This design was run with modified .lib files in place of the original ASAP7 PDK's. Gate delays, capacitances and power were changed (see the excerpt below), so these are not the results of the original ASAP7. The PDK's .lef, .gds and wire RC files are unchanged.

**src/rtl/mux_serializer_seq.sv**
```systemverilog
// mux_serializer_seq: turns parallel words into a gap-free select/strobe sequence for an 8:1 bit mux
module mux_serializer_seq #(
    parameter int WIDTH     = 8,
    parameter int SEL_W     = $clog2(WIDTH),
    parameter bit MSB_FIRST = 1'b0
) (
    input  logic             clk,
    input  logic             rst_n,
    input  logic [WIDTH-1:0] in_data,
    input  logic             in_valid,
    output logic             in_ready,
    input  logic             hold,
    output logic [WIDTH-1:0] word_out,
    output logic [SEL_W-1:0] sel,
    output logic             bit_valid,
    output logic             sof,
    output logic             eof
);
    typedef enum logic {IDLE, SHIFT} state_t;

    localparam logic [SEL_W-1:0] ONE   = SEL_W'(1);
    localparam logic [SEL_W-1:0] START = MSB_FIRST ? SEL_W'(WIDTH - 1) : '0;
    localparam logic [SEL_W-1:0] LAST  = MSB_FIRST ? '0 : SEL_W'(WIDTH - 1);

    state_t           state_q, state_d;
    logic [WIDTH-1:0] word_q, word_d, pend_q, pend_d;
    logic [SEL_W-1:0] sel_q, sel_d;
    logic             bv_q, bv_d, sof_q, sof_d, eof_q, eof_d, pend_v_q, pend_v_d;
    logic             xfer;

    assign in_ready  = !pend_v_q;
    assign xfer      = in_valid && in_ready;
    assign word_out  = word_q;
    assign sel       = sel_q;
    assign bit_valid = bv_q;
    assign sof       = sof_q;
    assign eof       = eof_q;

    // next-state: load, step, frame-boundary handoff and pending-buffer capture
    always_comb begin
        state_d  = state_q;
        word_d   = word_q;
        pend_d   = pend_q;
        pend_v_d = pend_v_q;
        sel_d    = sel_q;
        bv_d     = bv_q;
        sof_d    = sof_q;
        if (state_q == IDLE) begin
            bv_d = 1'b0;
            if (xfer) begin
                word_d  = in_data;
                sel_d   = START;
                bv_d    = 1'b1;
                sof_d   = 1'b1;
                state_d = SHIFT;
            end
        end else begin
            if (xfer) begin
                pend_d   = in_data;
                pend_v_d = 1'b1;
            end
            if (!hold) begin
                if (sel_q != LAST) begin
                    sel_d = MSB_FIRST ? sel_q - ONE : sel_q + ONE;
                    sof_d = 1'b0;
                end else if (pend_v_q) begin
                    word_d   = pend_q;
                    pend_v_d = 1'b0;
                    sel_d    = START;
                    sof_d    = 1'b1;
                end else if (xfer) begin
                    word_d   = in_data;
                    pend_v_d = 1'b0;
                    sel_d    = START;
                    sof_d    = 1'b1;
                end else begin
                    state_d = IDLE;
                    bv_d    = 1'b0;
                    sof_d   = 1'b0;
                    sel_d   = START;
                end
            end
        end
        eof_d = bv_d && (sel_d == LAST);
    end

    // state and output registers with synchronous active-low reset
    always_ff @(posedge clk) begin
        if (!rst_n) begin
            state_q  <= IDLE;
            word_q   <= '0;
            pend_q   <= '0;
            pend_v_q <= 1'b0;
            sel_q    <= START;
            bv_q     <= 1'b0;
            sof_q    <= 1'b0;
            eof_q    <= 1'b0;
        end else begin
            state_q  <= state_d;
            word_q   <= word_d;
            pend_q   <= pend_d;
            pend_v_q <= pend_v_d;
            sel_q    <= sel_d;
            bv_q     <= bv_d;
            sof_q    <= sof_d;
            eof_q    <= eof_d;
        end
    end
endmodule
```
**config.mk**
```make
export PLATFORM = asap7
export DESIGN_NAME = mux_serializer_seq
export DESIGN_NICKNAME = d
export VERILOG_FILES = /design/src/rtl/mux_serializer_seq.sv
export SDC_FILE = /design/constraint.sdc
export NUM_CORES = 1
export LEC_CHECK = 0
export BC_NLDM_LIB_FILES = /design/modified/asap7sc7p5t_AO_RVT_FF_nldm_211120.lib /design/modified/asap7sc7p5t_INVBUF_RVT_FF_nldm_220122.lib /design/modified/asap7sc7p5t_OA_RVT_FF_nldm_211120.lib /design/modified/asap7sc7p5t_SIMPLE_RVT_FF_nldm_211120.lib /design/modified/asap7sc7p5t_SEQ_RVT_FF_nldm_220123.lib
export BUFFER_PORTS_ARGS = -buffer_cell BUFx2_ASAP7_75t_R
export CAP_MARGIN = 10
export CORE_MARGIN = 1
export CORE_UTILIZATION = 58
export CORNER = BC
export CTS_CLUSTER_SIZE = 20
export DETAILED_ROUTE_END_ITERATION = 8
export PLACE_DENSITY = 0.93
export SYNTH_ARGS = -nofsm -noshare
export SYNTH_HDL_FRONTEND = slang
export SYNTH_SLANG_ARGS = --single-unit
```
**constraint.sdc**
```tcl
# times in ps, capacitances in fF
create_clock -name clk -period 770 [get_ports clk]
set_input_delay 38.5 -clock clk [delete_from_list [all_inputs] [get_ports clk]]
set_output_delay 38.5 -clock clk [all_outputs]
set_load 3 [all_outputs]
```
**asap7_excerpts/config.mk**
```make
# From asap7/config.mk (excerpt)
# The design's config.mk overrides what is set with ?=.
export DONT_USE_CELLS          = *x1p*_ASAP7* *xp*_ASAP7*
export DONT_USE_CELLS          += SDF* ICG*
export IO_PLACER_H             ?= M4
export IO_PLACER_V             ?= M5
export MIN_ROUTING_LAYER       ?= M2
export MIN_CLK_ROUTING_LAYER   ?= M4
export MAX_ROUTING_LAYER       ?= M7
```
**asap7_excerpts/tech.lef**
```lef
# From asap7/lef/asap7_tech_1x_201209.lef (excerpt)
LAYER M2
  TYPE ROUTING ;
  DIRECTION HORIZONTAL ;
  WIDTH 0.018 ;
  PITCH 0.045 0.036 ;
END M2
LAYER M3
  TYPE ROUTING ;
  DIRECTION VERTICAL ;
  PITCH 0.036 ;
  WIDTH 0.018 ;
END M3
LAYER M4
  TYPE ROUTING ;
  DIRECTION HORIZONTAL ;
  PITCH 0.048 ;
  WIDTH 0.024 ;
END M4
LAYER M5
  TYPE ROUTING ;
  DIRECTION VERTICAL ;
  PITCH 0.048 ;
  WIDTH 0.024 ;
END M5
LAYER M6
  TYPE ROUTING ;
  DIRECTION HORIZONTAL ;
  PITCH 0.064 ;
  WIDTH 0.032 ;
END M6
LAYER M7
  TYPE ROUTING ;
  DIRECTION VERTICAL ;
  PITCH 0.064 ;
  WIDTH 0.032 ;
  TYPE ROUTING ;
  DIRECTION VERTICAL ;
END M7
# From asap7/lef/asap7sc7p5t_28_R_1x_220121a.lef (excerpt)
SITE asap7sc7p5t
  CLASS CORE ;
  SIZE 0.054 BY 0.270 ;
END asap7sc7p5t
```
**asap7_excerpts/setRC.tcl**
```tcl
# From asap7/setRC.tcl (excerpt)
# kohm/um and fF/um, for estimates until the routed wires are extracted.
set_layer_rc -layer M2 -resistance 4.62311E-02 -capacitance 1.84542E-01
set_layer_rc -layer M3 -resistance 3.63251E-02 -capacitance 1.53955E-01
set_layer_rc -layer M4 -resistance 2.03083E-02 -capacitance 1.89434E-01
set_layer_rc -layer M5 -resistance 1.93005E-02 -capacitance 1.71593E-01
set_layer_rc -layer M6 -resistance 1.18619E-02 -capacitance 1.76146E-01
set_layer_rc -layer M7 -resistance 1.25311E-02 -capacitance 1.47030E-01
set_wire_rc -signal -resistance 3.23151E-02 -capacitance 1.73323E-01
set_wire_rc -clock -resistance 5.13971E-02 -capacitance 1.44549E-01
```
**asap7_excerpts/modified/cells.lib**
```liberty
/* modified .lib (not the original values) */
/* An excerpt, not the whole library; the values are the modified ones that the flow read. It holds,
   for a selection of cell families, the type with the most total area after synthesis (run 1). Some
   cells of the worst setup path after layout (run 1) are included. Some of that path's arcs have
   their delay table, with only the index points near the path's slews and loads. Of an arc's
   conditions, only those that set its delay on the path are kept. Further tables are examples, with
   their first few index points only. All files have the units and conditions of the first.
   Everything else is left out. */
/* /design/modified/asap7sc7p5t_AO_RVT_FF_nldm_211120.lib (modified) */
library (asap7sc7p5t_AO_RVT_FF_nldm_211120) {
  delay_model : table_lookup;
  capacitive_load_unit (1,ff);
  leakage_power_unit : "1pW";
  time_unit : "1ps";
  voltage_unit : "1V";
  nom_voltage : 0.77;
  lu_table_template (delay_template_7x7_x1) {
    variable_1 : input_net_transition;
    variable_2 : total_output_net_capacitance;
  }
  power_lut_template (power_template_7x7_x1) {
    variable_1 : input_transition_time;
    variable_2 : total_output_net_capacitance;
  }
  cell (AOI221x1_ASAP7_75t_R) {
    area : 0.20412;
    leakage_power () {
      value : 95.475;
    }
    pin (Y) {
      direction : output;
      function : "(!A1 * !B1 * !C) + (!A1 * !B2 * !C) + (!A2 * !B1 * !C) + (!A2 * !B2 * !C)";
      max_capacitance : 46.08;
      timing () {
        related_pin : "A2";
        timing_sense : negative_unate;
        timing_type : combinational;
        when : "(A1 * !B1 * !B2 * !C)";
        cell_fall (delay_template_7x7_x1) {
          index_1 ("40, 80");
          index_2 ("0.72, 1.44");
          values ( \
            "31.5279, 37.5735", \
            "39.8025, 46.943" \
          );
        }
      }
      internal_power () {
        related_pin : "C";
        when : "(!A1 * !A2 * !B1 * !B2)";
        rise_power (power_template_7x7_x1) {
          index_1 ("5, 10");
          index_2 ("0.72, 1.44");
          values ( \
            "0.271963, 0.275277", \
            "0.265318, 0.268745" \
          );
        }
      }
    }
    pin (A1) {
      direction : input;
      capacitance : 1.01469;
    }
    pin (A2) {
      direction : input;
      capacitance : 0.966897;
    }
    pin (B1) {
      direction : input;
      capacitance : 1.01718;
    }
    pin (B2) {
      direction : input;
      capacitance : 0.974686;
    }
    pin (C) {
      direction : input;
      capacitance : 0.991475;
    }
  }
}
/* /design/modified/asap7sc7p5t_INVBUF_RVT_FF_nldm_220122.lib (modified) */
library (asap7sc7p5t_INVBUF_RVT_FF_nldm_211120) {
  lu_table_template (delay_template_7x7_x1) {
    variable_1 : input_net_transition;
    variable_2 : total_output_net_capacitance;
  }
  cell (BUFx12f_ASAP7_75t_R) {
    area : 0.26244;
    leakage_power () {
      value : 709.73;
    }
    pin (Y) {
      direction : output;
      function : "A";
      max_capacitance : 368.64;
      timing () {
        related_pin : "A";
        timing_sense : positive_unate;
        timing_type : combinational;
        cell_rise (delay_template_7x7_x1) {
          index_1 ("5, 10");
          index_2 ("5.76, 11.52, 23.04");
          values ( \
            "12.8288, 14.8555, 18.3597", \
            "14.4862, 16.5085, 20.0097" \
          );
        }
      }
    }
    pin (A) {
      direction : input;
      capacitance : 3.5644;
    }
  }
  cell (INVx1_ASAP7_75t_R) {
    area : 0.04374;
    leakage_power () {
      value : 49.5766;
    }
    pin (Y) {
      direction : output;
      function : "!A";
      max_capacitance : 46.08;
    }
    pin (A) {
      direction : input;
      capacitance : 0.909342;
    }
  }
  cell (INVx5_ASAP7_75t_R) {
    area : 0.10206;
    pin (Y) {
      direction : output;
      function : "!A";
      max_capacitance : 184.32;
      timing () {
        related_pin : "A";
        timing_sense : negative_unate;
        timing_type : combinational;
        cell_rise (delay_template_7x7_x1) {
          index_1 ("40, 80, 160, 320");
          index_2 ("5.76, 11.52");
          values ( \
            "22.4982, 31.3778", \
            "30.132, 42.1846", \
            "41.3698, 56.9549", \
            "57.4066, 78.3056" \
          );
        }
      }
    }
    pin (A) {
      direction : input;
      capacitance : 4.2938;
    }
  }
}
/* /design/modified/asap7sc7p5t_OA_RVT_FF_nldm_211120.lib (modified) */
library (asap7sc7p5t_OA_RVT_FF_nldm_211120) {
  lu_table_template (delay_template_7x7_x1) {
    variable_1 : input_net_transition;
    variable_2 : total_output_net_capacitance;
  }
  power_lut_template (power_template_7x7_x1) {
    variable_1 : input_transition_time;
    variable_2 : total_output_net_capacitance;
  }
  cell (OA211x2_ASAP7_75t_R) {
    area : 0.11664;
    leakage_power () {
      value : 176.891;
    }
    pin (Y) {
      direction : output;
      function : "(A1 * B * C) + (A2 * B * C)";
      max_capacitance : 92.16;
      timing () {
        related_pin : "A1";
        timing_sense : positive_unate;
        timing_type : combinational;
        cell_rise (delay_template_7x7_x1) {
          index_1 ("5, 10");
          index_2 ("1.44, 2.88, 5.76");
          values ( \
            "31.3616, 36.0345, 43.7523", \
            "33.6615, 38.1793, 45.9343" \
          );
        }
      }
      internal_power () {
        related_pin : "C";
        when : "(!A1 * A2 * B)";
        rise_power (power_template_7x7_x1) {
          index_1 ("5, 10, 20");
          index_2 ("1.44, 2.88, 5.76");
          values ( \
            "0.215265, 0.220893, 0.229554", \
            "0.213269, 0.218706, 0.227442", \
            "0.210791, 0.215384, 0.218063" \
          );
        }
      }
    }
    pin (A1) {
      direction : input;
      capacitance : 0.735986;
    }
    pin (A2) {
      direction : input;
      capacitance : 0.77577;
    }
    pin (B) {
      direction : input;
      capacitance : 0.594343;
    }
    pin (C) {
      direction : input;
      capacitance : 0.608275;
    }
  }
}
/* /design/modified/asap7sc7p5t_SIMPLE_RVT_FF_nldm_211120.lib (modified) */
library (asap7sc7p5t_SIMPLE_RVT_FF_nldm_250407) {
  lu_table_template (delay_template_7x7) {
    variable_1 : input_net_transition;
    variable_2 : total_output_net_capacitance;
  }
  cell (AND3x1_ASAP7_75t_R) {
    area : 0.08748;
    cell_leakage_power : 115.423;
    leakage_power () {
      value : 115.423;
    }
    pin (Y) {
      direction : output;
      function : "(A * B * C)";
      max_capacitance : 46.08;
      timing () {
        related_pin : "A";
        timing_sense : positive_unate;
        timing_type : combinational;
        cell_rise (delay_template_7x7) {
          index_1 ("5, 10");
          index_2 ("0.72, 1.44");
          values ( \
            "15.0723, 17.522", \
            "16.2739, 18.7099" \
          );
        }
      }
    }
    pin (A) {
      direction : input;
      capacitance : 0.888518;
    }
    pin (B) {
      direction : input;
      capacitance : 0.832928;
    }
    pin (C) {
      direction : input;
      capacitance : 0.877767;
    }
  }
  cell (NAND2x1_ASAP7_75t_R) {
    area : 0.08748;
    cell_leakage_power : 203.734;
    leakage_power () {
      value : 203.734;
    }
    pin (Y) {
      direction : output;
      function : "(!A) + (!B)";
      max_capacitance : 46.08;
    }
    pin (A) {
      direction : input;
      capacitance : 1.30557;
    }
    pin (B) {
      direction : input;
      capacitance : 1.30747;
    }
  }
  cell (NAND2x2_ASAP7_75t_R) {
    area : 0.1458;
    pin (Y) {
      direction : output;
      function : "(!A) + (!B)";
      max_capacitance : 92.16;
      timing () {
        related_pin : "A";
        timing_sense : negative_unate;
        timing_type : combinational;
        cell_rise (delay_template_7x7) {
          index_1 ("20, 40, 80");
          index_2 ("5.76, 11.52");
          values ( \
            "32.6544, 46.1361", \
            "43.2639, 58.3196", \
            "58.4619, 78.189" \
          );
        }
        cell_fall (delay_template_7x7) {
          index_1 ("20, 40, 80, 160");
          index_2 ("5.76, 11.52, 23.04");
          values ( \
            "22.4817, 33.1112, 53.5172", \
            "26.8541, 38.9884, 60.413", \
            "32.4059, 47.324, 71.9737", \
            "37.6272, 57.59, 88.3863" \
          );
        }
      }
    }
    pin (A) {
      direction : input;
      capacitance : 2.5399;
    }
    pin (B) {
      direction : input;
      capacitance : 2.68833;
    }
  }
  cell (NOR2x2_ASAP7_75t_R) {
    area : 0.1458;
    cell_leakage_power : 141.292;
    leakage_power () {
      value : 141.292;
    }
    pin (Y) {
      direction : output;
      function : "(!A * !B)";
      max_capacitance : 92.16;
      timing () {
        related_pin : "A";
        timing_sense : negative_unate;
        timing_type : combinational;
        cell_rise (delay_template_7x7) {
          index_1 ("5, 10");
          index_2 ("1.44, 2.88, 5.76");
          values ( \
            "6.55651, 8.40758, 12.022", \
            "7.71024, 9.62573, 13.2621" \
          );
        }
      }
    }
    pin (A) {
      direction : input;
      capacitance : 2.57214;
    }
    pin (B) {
      direction : input;
      capacitance : 2.71643;
    }
  }
  cell (OR4x2_ASAP7_75t_R) {
    area : 0.11664;
    cell_leakage_power : 157.108;
    leakage_power () {
      value : 157.108;
    }
    pin (Y) {
      direction : output;
      function : "(A) + (B) + (C) + (D)";
      max_capacitance : 92.16;
      timing () {
        related_pin : "A";
        timing_sense : positive_unate;
        timing_type : combinational;
        cell_rise (delay_template_7x7) {
          index_1 ("5, 10");
          index_2 ("1.44, 2.88");
          values ( \
            "11.9831, 14.2824", \
            "13.5907, 15.8893" \
          );
        }
      }
    }
    pin (A) {
      direction : input;
      capacitance : 0.886887;
    }
    pin (B) {
      direction : input;
      capacitance : 0.82886;
    }
    pin (C) {
      direction : input;
      capacitance : 0.825772;
    }
    pin (D) {
      direction : input;
      capacitance : 0.850115;
    }
  }
}
/* /design/modified/asap7sc7p5t_SEQ_RVT_FF_nldm_220123.lib (modified) */
library (asap7sc7p5t_SEQ_RVT_FF_nldm_220123) {
  lu_table_template (delay_template_7x7) {
    variable_1 : input_net_transition;
    variable_2 : total_output_net_capacitance;
  }
  power_lut_template (passive_power_template_7x1) {
    variable_1 : input_transition_time;
  }
  cell (DFFHQNx1_ASAP7_75t_R) {
    area : 0.2916;
    leakage_power () {
      value : 411.406;
    }
    pin (QN) {
      direction : output;
      function : "IQN";
      max_capacitance : 46.08;
      timing () {
        related_pin : "CLK";
        timing_sense : non_unate;
        timing_type : rising_edge;
        cell_fall (delay_template_7x7) {
          index_1 ("20, 40, 80");
          index_2 ("5.76, 11.52, 23.04");
          values ( \
            "78.7202, 100.022, 139.255", \
            "84.3646, 105.652, 144.903", \
            "91.8217, 113.086, 152.365" \
          );
        }
      }
    }
    pin (CLK) {
      direction : input;
      capacitance : 0.652512;
      internal_power () {
        when : "(!D * !QN)";
        fall_power (passive_power_template_7x1) {
          index_1 ("5, 10");
          values ( \
            "0.846728, 0.839893" \
          );
        }
      }
    }
    pin (D) {
      direction : input;
      capacitance : 0.776687;
    }
    ff (IQN,IQNN) {
      clocked_on : "CLK";
      next_state : "!D";
    }
  }
}
```
Results with the modified .lib:
[Use of the excerpt's cells after synthesis (run 1)]
Instances and area
  DFFHQNx1: count 24, total area 6.998 µm²
  AOI221x1: count 8, total area 1.633 µm²
  OA211x2: count 10, total area 1.166 µm²
  INVx1: count 24, total area 1.050 µm²
  NAND2x1: count 10, total area 0.875 µm²
  NAND2x2: count 3, total area 0.437 µm²
  BUFx12f: count 1, total area 0.262 µm²
  OR4x2: count 2, total area 0.233 µm²
  AND3x1: count 2, total area 0.175 µm²
  NOR2x2: count 1, total area 0.146 µm²
  INVx5: count 1, total area 0.102 µm²
  types not in the excerpt (15): count 34, total area 3.572 µm²
  total: count 120, total area 16.650 µm²

[Cell delays on the worst setup path of the routed design (run 1)]
Loads are pin plus wire capacitance. Wire resistance can move a delay away from a plain table lookup.
Start of the path
  path type: flip-flop to flip-flop
  clock arrival at the launching flip-flop: 44.9 ps
Arcs
  DFFHQNx1: pins CLK->QN, edges rise->fall, wire delay to the input 0.0 ps, input transition 41.5 ps, load capacitance 17.40 fF, cell delay 124.9 ps, arrival at the output 169.8 ps
  INVx5: pins A->Y, edges fall->rise, wire delay to the input 1.9 ps, input transition 141.5 ps, load capacitance 10.56 fF, cell delay 50.8 ps, arrival at the output 222.5 ps
  NAND2x2: pins A->Y, edges rise->fall, wire delay to the input 0.6 ps, input transition 67.4 ps, load capacitance 11.29 fF, cell delay 43.5 ps, arrival at the output 266.6 ps
  NAND2x2: pins A->Y, edges fall->rise, wire delay to the input 1.4 ps, input transition 64.8 ps, load capacitance 8.62 fF, cell delay 61.3 ps, arrival at the output 329.2 ps
  AOI221x1: pins A2->Y, edges rise->fall, wire delay to the input 0.8 ps, input transition 75.5 ps, load capacitance 1.02 fF, cell delay 41.7 ps, arrival at the output 371.8 ps
End of the path
  arrival: 371.9 ps
  data required time: 805.7 ps
  path slack: 433.8 ps

Results with the modified .lib:
==> results by group, run 1 <==
Routing
  • Post-route DRC: 0
  • Final WL: 306 um
  • Vias per cell: 6.64
  • 1st-iter DRT viols: 66
  • Via count: 1201
  • DR WL/cell: 1.69 um
  • Routed Antenna Nets: 0
  • DRT Pass-1 Iters: 3

CTS
  • Worst-Skew Late Latency: 45 ps
  • H-tree depth: 1
  • Setup Fix Bufs, Post-CTS: 0
  • Clock sinks: 24
  • Clock Path Buffers: 2
  • Hold Buf Count CTS: 0
  • CTS tree: done
  • Cts repair resizes: 0
  • CTS clk-pin slew, worst paths: 42 ps
  • Root buffer cell: BUFx2
  • TritonCTS Buffers: 3

STA
  • Rel. slew slack: 0.491
  • # setup viols final: 0
  • Worst-Margin Slew: 163 ps
  • Fmax: 2.97 GHz
  • Final Cycle Share: 0.437
  • Final hold violation count: 0
  • Clk_skew: 4.82 ps
  • Fin Hold WS: 16.6 ps
  • Setup TNS: 0 ps
  • Min Tclk post-route: 336 ps
  • Slew Viols, Final: 0
  • RSZ-0062 raised after global routing: no
  • Worst Slack Setup Final: 434 ps

Layout
  • Fillers: 148
  • # diodes: 0
  • Multi-input gate area: 7.70 um2
  • Final nets: 156
  • Area Overhead vs Synth: 15.0%
  • Design area: 19.1 um2
  • Register cell area after layout: 7.00 um2
  • Finished Layout Cells: 181
  • Core Util, Final: 0.705
  • Share of layout cells above drive strength 1: 0.364

Floorplan
  • Die Height: 7.36 um
  • Io pins: 27
  • Num rows: 19
  • Initial Util: 0.613
  • Die width: 7.36 um
  • Full die area: 54.1 um2
  • Core area: 27.1 um2

Power
  • Leakage: 21.0 nW
  • Cell Pwr Density: 5830 mW/mm2
  • VDD IR-drop max: 2.48 mV
  • Design Power: 0.112 mW

Worst setup path
  • CP Class: register to register
  • Critical Path Source Type: register
  • Worst EP required: 806 ps
  • FF-to-FF setup slack: 434 ps
  • Reg-to-Reg Start: state_q
  • Worst Setup End Kind: register
  • Reg-to-reg endpoint: word_out[4]
  • Critical path arrival: 372 ps
  • Worst reg-to-reg path cell count: 4
  • Critical Path Fanout Max: 11

Global route
  • First-pass GRT wire length: 509 um
  • Pin count of the biggest net entering global routing: 17
  • Vias in the first global route: 1162
  • GRT overflow: 0
  • GR Util All Layers: 0.0768

Worst hold path
  • Hold Path Stages: 2
  • Worst Min Path Start: rst_n
  • Hold crit path type: primary input to register
  • Hold endpoint: sel[0]

Place
  • Pre-CTS setup slack: 441 ps
  • Post-placement cell area: 18.9 um2
  • GPL Wtd Cong: 0.478
  • Placed cell count: 177
  • Buffers on Ports: 26
  • Post-DP HPWL: 230 um

Outcome
  • Outcome: completed

Synthesis
  • Synth unique cells: 26
  • Syn nets: 132
  • Async SR Flop Fraction: 0
  • Mapped Cells: 120
  • Synth Flop Type: DFFHQNx1
  • Avg Inst Size Synth: 0.139 um2
  • Post-synthesis sequential area ratio: 0.420
  • FF+latch count, synth: 24
  • Mapped Area: 16.7 um2
  • YS warnings: 1

Run
  • Max-Cap Viols: 0
-- metal layers --
metal | routed length (um) | vias to the layer above | global-route usage
M1 | - | 469 | -
M2 | 103 | 642 | 0.157
M3 | 154 | 72 | 0.157
M4 | 33 | 18 | 0.0314
M5 | 15 | 0 | 0.0296
M6 | 0 | 0 | 0
M7 | 0 | - | 0
-- state kept, by name, summed over array words and instances (netlist names) --
| register | count |
|---|---|
| word_out | 8 |
| pend_q | 8 |
| state_q | 1 |
| eof | 1 |
| bit_valid | 1 |
| pend_v_q | 1 |
| sel | 3 |
| sof | 1 |
-- cells by family (layout without fill, tap and decap cells) --
| group | count (synthesis) | in the layout | synth area share |
|---|---|---|---|
| compound gates | 41 | 41 | 0.321 |
| flops | 24 | 24 | 0.420 |
| buf+inv | 32 | 55 | 0.117 |
| simple gates | 23 | 23 | 0.141 |
-- worst max-delay path, stage by stage (launching register included) --
cell	delay (ps)
DFFHQNx1	125
INVx5	51
NAND2x2	43
NAND2x2	61
AOI221x1	42
-- final cells by class --
class | instances | area share
clock buffers | 3 | 0.0114
repair buffers | 26 | 0.0990
inverters | 25 | 0.0602
multi-input cells | 64 | 0.402
clock inverters | 1 | 0.00381
flip-flops and latches | 24 | 0.366
well taps | 38 | 0.0579
-- synthesized netlist by cell type (2+ instances only) --
| cell | count | area share |
|---|---|---|
| OA21x2 | 2 | 0.012 |
| AOI221x1 | 8 | 0.098 |
| AND3x1 | 2 | 0.011 |
| NAND2x1 | 10 | 0.053 |
| INVx1 | 24 | 0.063 |
| DFFHQNx1 | 24 | 0.42 |
| BUFx3 | 2 | 0.011 |
| OA211x2 | 10 | 0.070 |
| OAI21x1 | 4 | 0.028 |
| NAND2x2 | 3 | 0.026 |
| BUFx2 | 3 | 0.013 |
| AO32x1 | 8 | 0.056 |
| AOI21x1 | 2 | 0.014 |
| AO21x1 | 5 | 0.026 |
| OR4x2 | 2 | 0.014 |
-- how the worst max path moves through the flow --
stage | slack, ps | end | cells after the start | startpoint
floorplan | 477 | pend_q[6] | 6 | pend_v_q
global placement | 450 | pend_q[3] | 4 | pend_v_q
detailed placement | 441 | word_out[4] | 4 | state_q
CTS | 437 | word_out[4] | 4 | state_q
global route | 427 | word_out[4] | 4 | state_q
finish | 434 | word_out[4] | 4 | state_q
-- power breakdown --
group / leakage, nW / switching [mW] / internal [mW]
Combinational: 10.1 / 0.0132 / 0.00941
Sequential: 10.6 / 0.00503 / 0.0602
Clock: 0.252 / 0.0183 / 0.00555
Total: 21.0 / 0.0365 / 0.0752
-- placed cells by master, fill, tap and decap left out --
master / netlist / routed
AO21x1: 5 / 5
AOI221x1: 8 / 8
OR2x2: 1 / 1
AND4x1: 1 / 1
OAI21x1: 4 / 4
NAND2x1: 10 / 10
INVx5: 1 / 1
NAND2x2: 3 / 3
NOR2x2: 1 / 1
AND2x2: 1 / 1
AO32x1: 8 / 8
OR3x1: 1 / 1
OA211x2: 10 / 10
AOI211x1: 1 / 1
DFFHQNx1: 24 / 24
OR4x2: 2 / 2
BUFx2: 3 / 29
INVx1: 24 / 24
INVx3: 0 / 1
OA21x2: 2 / 2
AOI21x1: 2 / 2
AND5x1: 1 / 1
AND3x1: 2 / 2
AO21x2: 1 / 1
Power figures use the tool's default switching activity.
==> run 2, diff against run 1 <==
--- a/config.mk
+++ b/config.mk
@@ -5,15 +5,16 @@
 export SDC_FILE = /design/constraint.sdc
 export NUM_CORES = 1
 export LEC_CHECK = 0
+export ABC_AREA = 1
 export BC_NLDM_LIB_FILES = /design/modified/asap7sc7p5t_AO_RVT_FF_nldm_211120.lib /design/modified/asap7sc7p5t_INVBUF_RVT_FF_nldm_220122.lib /design/modified/asap7sc7p5t_OA_RVT_FF_nldm_211120.lib /design/modified/asap7sc7p5t_SIMPLE_RVT_FF_nldm_211120.lib /design/modified/asap7sc7p5t_SEQ_RVT_FF_nldm_220123.lib
 export BUFFER_PORTS_ARGS = -buffer_cell BUFx2_ASAP7_75t_R
 export CAP_MARGIN = 10
 export CORE_MARGIN = 1
-export CORE_UTILIZATION = 58
+export CORE_UTILIZATION = 50
 export CORNER = BC
 export CTS_CLUSTER_SIZE = 20
 export DETAILED_ROUTE_END_ITERATION = 8
-export PLACE_DENSITY = 0.93
+export PLACE_DENSITY = 0.84
 export SYNTH_ARGS = -nofsm -noshare
 export SYNTH_HDL_FRONTEND = slang
 export SYNTH_SLANG_ARGS = --single-unit
==> constraint.sdc (replaced) <==
# times in ps, capacitances in fF
create_clock -name clk -period 286 [get_ports clk]
set_input_delay 14.3 -clock clk [delete_from_list [all_inputs] [get_ports clk]]
set_output_delay 14.3 -clock clk [all_outputs]
set_load 3 [all_outputs]
Results with the modified .lib:
==> run 2 against run 1 <==
Count of clock-buffer cells in the layout increased by 1. Global-route usage decreased by 2.0 points. Die area rose by 29%. Total power rose to 2.9 times the previous value. Critical endpoint is now word_out[6]. Register-to-register slack lost 390 ps. Utilization shrank 10 points. Clock skew shrank 1.4 ps. Critical path type unchanged. Final cell count rose by 33%. Worst setup slack got worse by 390 ps.
==> results by group, run 2 <==
STA
  • Worst-Margin Slew: 115 ps
  • Min Tclk post-route: 246 ps
  • Clk_skew: 3.40 ps
  • RSZ-0062 raised after global routing: no
  • Slew Viols, Final: 0
  • Setup TNS: 0 ps
  • Final hold violation count: 0
  • Fmax: 4.07 GHz
  • # setup viols final: 0
  • Final Cycle Share: 0.859
  • Worst Slack Setup Final: 40.2 ps
  • Rel. slew slack: 0.639

Global route
  • First-pass GRT wire length: 515 um
  • Vias in the first global route: 1265
  • GRT overflow: 0
  • Pin count of the biggest net entering global routing: 19
  • GR Util All Layers: 0.0566

Place
  • Buffers on Ports: 26
  • Pre-CTS setup slack: 47.6 ps
  • GPL Wtd Cong: 0.468
  • Post-DP HPWL: 222 um

Floorplan
  • Die width: 8.34 um
  • Num rows: 23
  • Io pins: 27
  • Initial Util: 0.517
  • Full die area: 69.6 um2
  • Core area: 38.9 um2
  • Die Height: 8.34 um

Worst setup path
  • Critical path arrival: 275 ps
  • Worst EP required: 315 ps
  • Critical Path Fanout Max: 11
  • CP Class: register to register
  • Largest delay contributor family on the critical path: simple AND/OR/NAND/NOR gates
  • Worst Setup End Kind: register
  • Most used cell along the critical path: NOR2x2
  • Bufs and invs on worst path: 0
  • Critical Path Source Type: register
  • Crit-path slowest cell: DFFHQNx1
  • CP Cell Sequence: NOR2x2, NOR2x2, NOR2x1, NOR3x1
  • Max stage delay on crit path: 110 ps

Routing
  • Vias per cell: 5.24
  • Post-route DRC: 0
  • Final WL: 283 um
  • Routed Antenna Nets: 0
  • DR WL/cell: 1.17 um
  • Via count: 1263
  • DRT Pass-1 Iters: 2
  • 1st-iter DRT viols: 42

Layout
  • Share of layout cells above drive strength 1: 0.400
  • Final nets: 208
  • Commonest non-fill, non-tap cell in the layout: NOR2x1
  • Area Overhead vs Synth: 17.0%
  • Most frequent cells in the layout: NOR2x1, BUFx2, DFFHQNx1, INVx1, AND2x2
  • # diodes: 0

Synthesis
  • Syn nets: 176
  • Synth top area share: 0.348
  • FF+latch count, synth: 24
  • Synth area leader: DFFHQNx1
  • Top-count cell post-synth: NOR2x1
  • YS warnings: 1
  • Post-synthesis sequential area ratio: 0.348
  • Synth unique cells: 20
  • Mapped Cells: 164
  • Mapped Area: 20.1 um2
  • Synth Flop Type: DFFHQNx1
  • Synth top area cells: DFFHQNx1, NOR2x1, NOR3x1
  • Synth cell count leaders: NOR2x1, DFFHQNx1, INVx1
  • Async SR Flop Fraction: 0
  • Avg Inst Size Synth: 0.123 um2

CTS
  • CTS clk-pin slew, worst paths: 39 ps
  • H-tree depth: 1
  • Root buffer cell: BUFx2
  • Clock Path Buffers: 2
  • Setup Fix Bufs, Post-CTS: 0
  • TritonCTS Buffers: 3
  • CTS tree: done
  • Clock sinks: 24
  • Worst-Skew Late Latency: 43 ps

Worst hold path
  • Hold crit path type: primary input to register

Power
  • Cell Pwr Density: 13600 mW/mm2
  • Leakage: 26.5 nW
  • VDD IR-drop max: 3.43 mV

Outcome
  • Outcome: completed

Run
  • Max-Cap Viols: 0
==> run 2: cell count changes in the layout (fill, tap and decap cells not counted), sizes merged, moves of 2 or more <==
cell / before / now
NOR2: 1 / 50
AND2: 1 / 21
NAND2: 13 / 0
NOR3: 0 / 12
OA211: 10 / 0
AND3: 2 / 11
AO32: 8 / 0
AOI221: 8 / 0
BUF: 29 / 37
OA21: 2 / 10
AO21: 6 / 1
OAI21: 4 / 1
AOI21: 2 / 0
==> run 2: area by class of cell <==
class	instances	area, um2
Inverter	26	1.20
Tap cell	46	1.34
Multi-Input combinational cell	108	11.2
Timing Repair Buffer	33	2.42
Fill cell	211	15.4
Clock buffer	4	0.394
Sequential cell	24	7.00
==> run 2: per-stage QoR <==
stage	instances	cell area [um2]	hold slack (ps)	utilization	total power, mW
after floorplan	164	20.1	30.0	-	0.239
after global placement	231	22.7	41.8	0.583	0.249
final	241	23.5	1.07	0.605	0.319
after global routing	241	23.5	0.319	0.605	0.327
after detailed placement	231	22.7	42.2	0.583	0.249
after CTS	241	23.5	0.510	0.605	0.320
==> run 2: cells by family after synthesis <==
family,Yosys count,share of synthesized area
buffers and inverters,32,0.0964
flip-flops,24,0.348
AO/OA/AOI/OAI,12,0.0609
AND/OR/NAND/NOR,96,0.495
==> run 2: final timing paths <==
path | endpoint | start | slack [ps] | depth (start not counted)
setup / recovery | word_out[6] | state_q | 40 | 4
hold / removal | pend_q[4] | in_data[4] | 1 | 3
setup reg to reg | word_out[6] | state_q | 40 | 4
hold reg to reg | word_out[3] | word_out[3] | 72 | 3
==> run 2: timing repair <==
action,in CTS,in global routing
hold endpoints to repair,6,0
resized for setup,0,0
hold buffers,6,0
==> run 2: routing by layer <==
metal  GRT usage  routed length, um
M5        0.0197                 12
M4        0.0151                 25
M3         0.111                126
M2         0.130                118
M7             0                  0
M6             0                  0
==> run 2: worst register-to-register path, stage delays in order (launching register included) <==
cell      delay (ps)
DFFHQNx1         110
NOR2x2            53
NOR2x2            39
NOR2x1            21
NOR3x1            10
==> run 2: power by group <==
part           switching (mW)  internal, mW
sequential            0.00754         0.159
combinational          0.0522        0.0259
clock                  0.0467        0.0273
total                   0.106         0.213
==> run 3, diff against run 2 <==
--- a/config.mk
+++ b/config.mk
@@ -9,12 +9,13 @@
 export BC_NLDM_LIB_FILES = /design/modified/asap7sc7p5t_AO_RVT_FF_nldm_211120.lib /design/modified/asap7sc7p5t_INVBUF_RVT_FF_nldm_220122.lib /design/modified/asap7sc7p5t_OA_RVT_FF_nldm_211120.lib /design/modified/asap7sc7p5t_SIMPLE_RVT_FF_nldm_211120.lib /design/modified/asap7sc7p5t_SEQ_RVT_FF_nldm_220123.lib
 export BUFFER_PORTS_ARGS = -buffer_cell BUFx2_ASAP7_75t_R
 export CAP_MARGIN = 10
-export CORE_MARGIN = 1
-export CORE_UTILIZATION = 50
+export CORE_MARGIN = 1.5
+export CORE_UTILIZATION = 60
 export CORNER = BC
 export CTS_CLUSTER_SIZE = 20
 export DETAILED_ROUTE_END_ITERATION = 8
-export PLACE_DENSITY = 0.84
+export MAX_ROUTING_LAYER = M5
+export PLACE_DENSITY = 0.94
 export SYNTH_ARGS = -nofsm -noshare
 export SYNTH_HDL_FRONTEND = slang
 export SYNTH_SLANG_ARGS = --single-unit
==> constraint.sdc (replaced) <==
# times in ps, capacitances in fF
create_clock -name clk -period 320 [get_ports clk]
set_input_delay 16 -clock clk [delete_from_list [all_inputs] [get_ports clk]]
set_output_delay 16 -clock clk [all_outputs]
set_load 3 [all_outputs]
Results with the modified .lib:
==> run 3 against run 2 <==
Sequential share of layout area rose by 0.60 points. Register-to-register slack better by 31 ps. First-iteration DRC count shrank 45%. Combinational power fell by 12%. Design area is 2.0% lower. Die area grew 11%. Global-route usage increased by 1.4 points. Highest routed layer unchanged.
==> results by group, run 3 (synthesized netlist as in run 2, its figures left out) <==
Outcome
  • Outcome: completed

STA
  • Fmax: 4.01 GHz
  • Rel. slew slack: 0.642
  • Final Cycle Share: 0.779
  • Clk_skew: 4.61 ps
  • Slew Viols, Final: 0
  • RSZ-0062 raised after global routing: no
  • Min Tclk post-route: 249 ps
  • Setup TNS: 0 ps
  • Final hold violation count: 0
  • Worst-Margin Slew: 115 ps
  • Fin Hold WS: 1.57 ps
  • # setup viols final: 0

Power
  • VDD IR-drop max: 7.47 mV
  • Cell Pwr Density: 12300 mW/mm2
  • Leakage: 26.3 nW

Routing
  • Final WL: 315 um
  • DR WL/cell: 1.36 um
  • Routed Antenna Nets: 0
  • Vias per cell: 5.49
  • Post-route DRC: 0
  • DRT Pass-1 Iters: 3
  • 1st-iter DRT viols: 23
  • Via count: 1268

CTS
  • Root buffer cell: BUFx2
  • TritonCTS Buffers: 3
  • Clock Path Buffers: 2
  • CTS clk-pin slew, worst paths: 39 ps
  • Clock sinks: 24
  • Worst-Skew Late Latency: 44 ps
  • CTS tree: done
  • H-tree depth: 1
  • Setup Fix Bufs, Post-CTS: 0

Layout
  • Commonest non-fill, non-tap cell in the layout: NOR2x1
  • Most frequent cells in the layout: NOR2x1, BUFx2, DFFHQNx1, INVx1, AND2x2
  • Core Util, Final: 0.746
  • Final nets: 204
  • Fillers: 166
  • Multi-input gate area: 11.2 um2
  • # diodes: 0
  • Share of layout cells above drive strength 1: 0.387
  • Area Overhead vs Synth: 14.6%
  • Register cell area after layout: 7.00 um2

Worst hold path
  • Hold Path Stages: 3
  • Hold crit path type: primary input to register
  • Hold endpoint: pend_q[3]
  • Worst Min Path Start: in_data[3]

Worst setup path
  • CP Class: register to register
  • Worst Setup End Kind: register
  • Critical Path Fanout Max: 11
  • Reg-to-reg endpoint: word_out[0]
  • Reg-to-Reg Start: state_q
  • Critical path arrival: 277 ps
  • FF-to-FF setup slack: 71 ps
  • Critical Path Source Type: register
  • Worst EP required: 348 ps
  • Worst reg-to-reg path cell count: 4

Floorplan
  • Core area: 30.9 um2
  • Full die area: 77.2 um2
  • Io pins: 27
  • Num rows: 20
  • Die Height: 8.79 um
  • Die width: 8.79 um
  • Initial Util: 0.650

Global route
  • GR Util All Layers: 0.0707
  • Global-route track usage on M4: 0.0149
  • Grt M3 use: 0.106
  • Vias in the first global route: 1242
  • Pin count of the biggest net entering global routing: 19
  • M2 GRT Util: 0.121
  • GRT overflow: 0
  • GR peak layer: M2
  • First-pass GRT wire length: 545 um

Run
  • Max-Cap Viols: 0

Place
  • Post-DP HPWL: 258 um
  • Buffers on Ports: 26
  • GPL Wtd Cong: 0.539
==> run 3: changes by cell type in the layout (fill, tap and decap cells not counted) <==
cell   delta
BUFx2     -4
==> run 3: layout make-up <==
type                            count  area share
Clock buffer                        4      0.0171
Sequential cell                    24       0.304
Multi-Input combinational cell    108       0.485
Inverter                           26      0.0519
Timing Repair Buffer               29      0.0923
Tap cell                           40      0.0506
==> run 3: where the power goes <==
| part | internal [mW] | switching (mW) |
|---|---|---|
| sequential | 0.142 | 0.00680 |
| clock | 0.0244 | 0.0414 |
| combinational | 0.0225 | 0.0467 |
==> run 3: timing repair <==
item,in CTS,in global routing
hold buffers,2,0
gates resized for setup,0,0
hold endpoints to repair,2,0
==> run 3: worst max-delay path by stage <==
stage | end | cells after the start | slack [ps] | startpoint
floorplan | word_out[1] | 6 | 101 | pend_v_q
global placement | eof | 6 | 85 | state_q
detailed placement | eof | 6 | 81 | state_q
CTS | word_out[0] | 4 | 72 | state_q
global route | word_out[0] | 4 | 64 | state_q
finish | word_out[0] | 4 | 71 | state_q
==> run 3: layer usage <==
layer,vias up,wire (um)
M7,-,0
M6,0,0
M5,0,17
M4,18,23
M3,73,149
M2,627,125
M1,550,-
==> run 3: critical path, stage by stage, from the launching register on <==
cell and delay, ps:
DFFHQNx1 110, NOR2x2 52, NOR2x2 38, NOR2x1 18
NOR3x1 10
==> run 3: through the flow <==
step                cell area [um2]  cells  worst slack (ps)  total power [mW]
detailed placement             22.5    225              80.8             0.223
floorplan                      20.1    164               101             0.213
CTS                            23.1    231              71.6             0.286
global placement               22.5    225              85.0             0.222
global route                   23.1    231              63.8             0.291
finish                         23.1    231              70.9             0.284
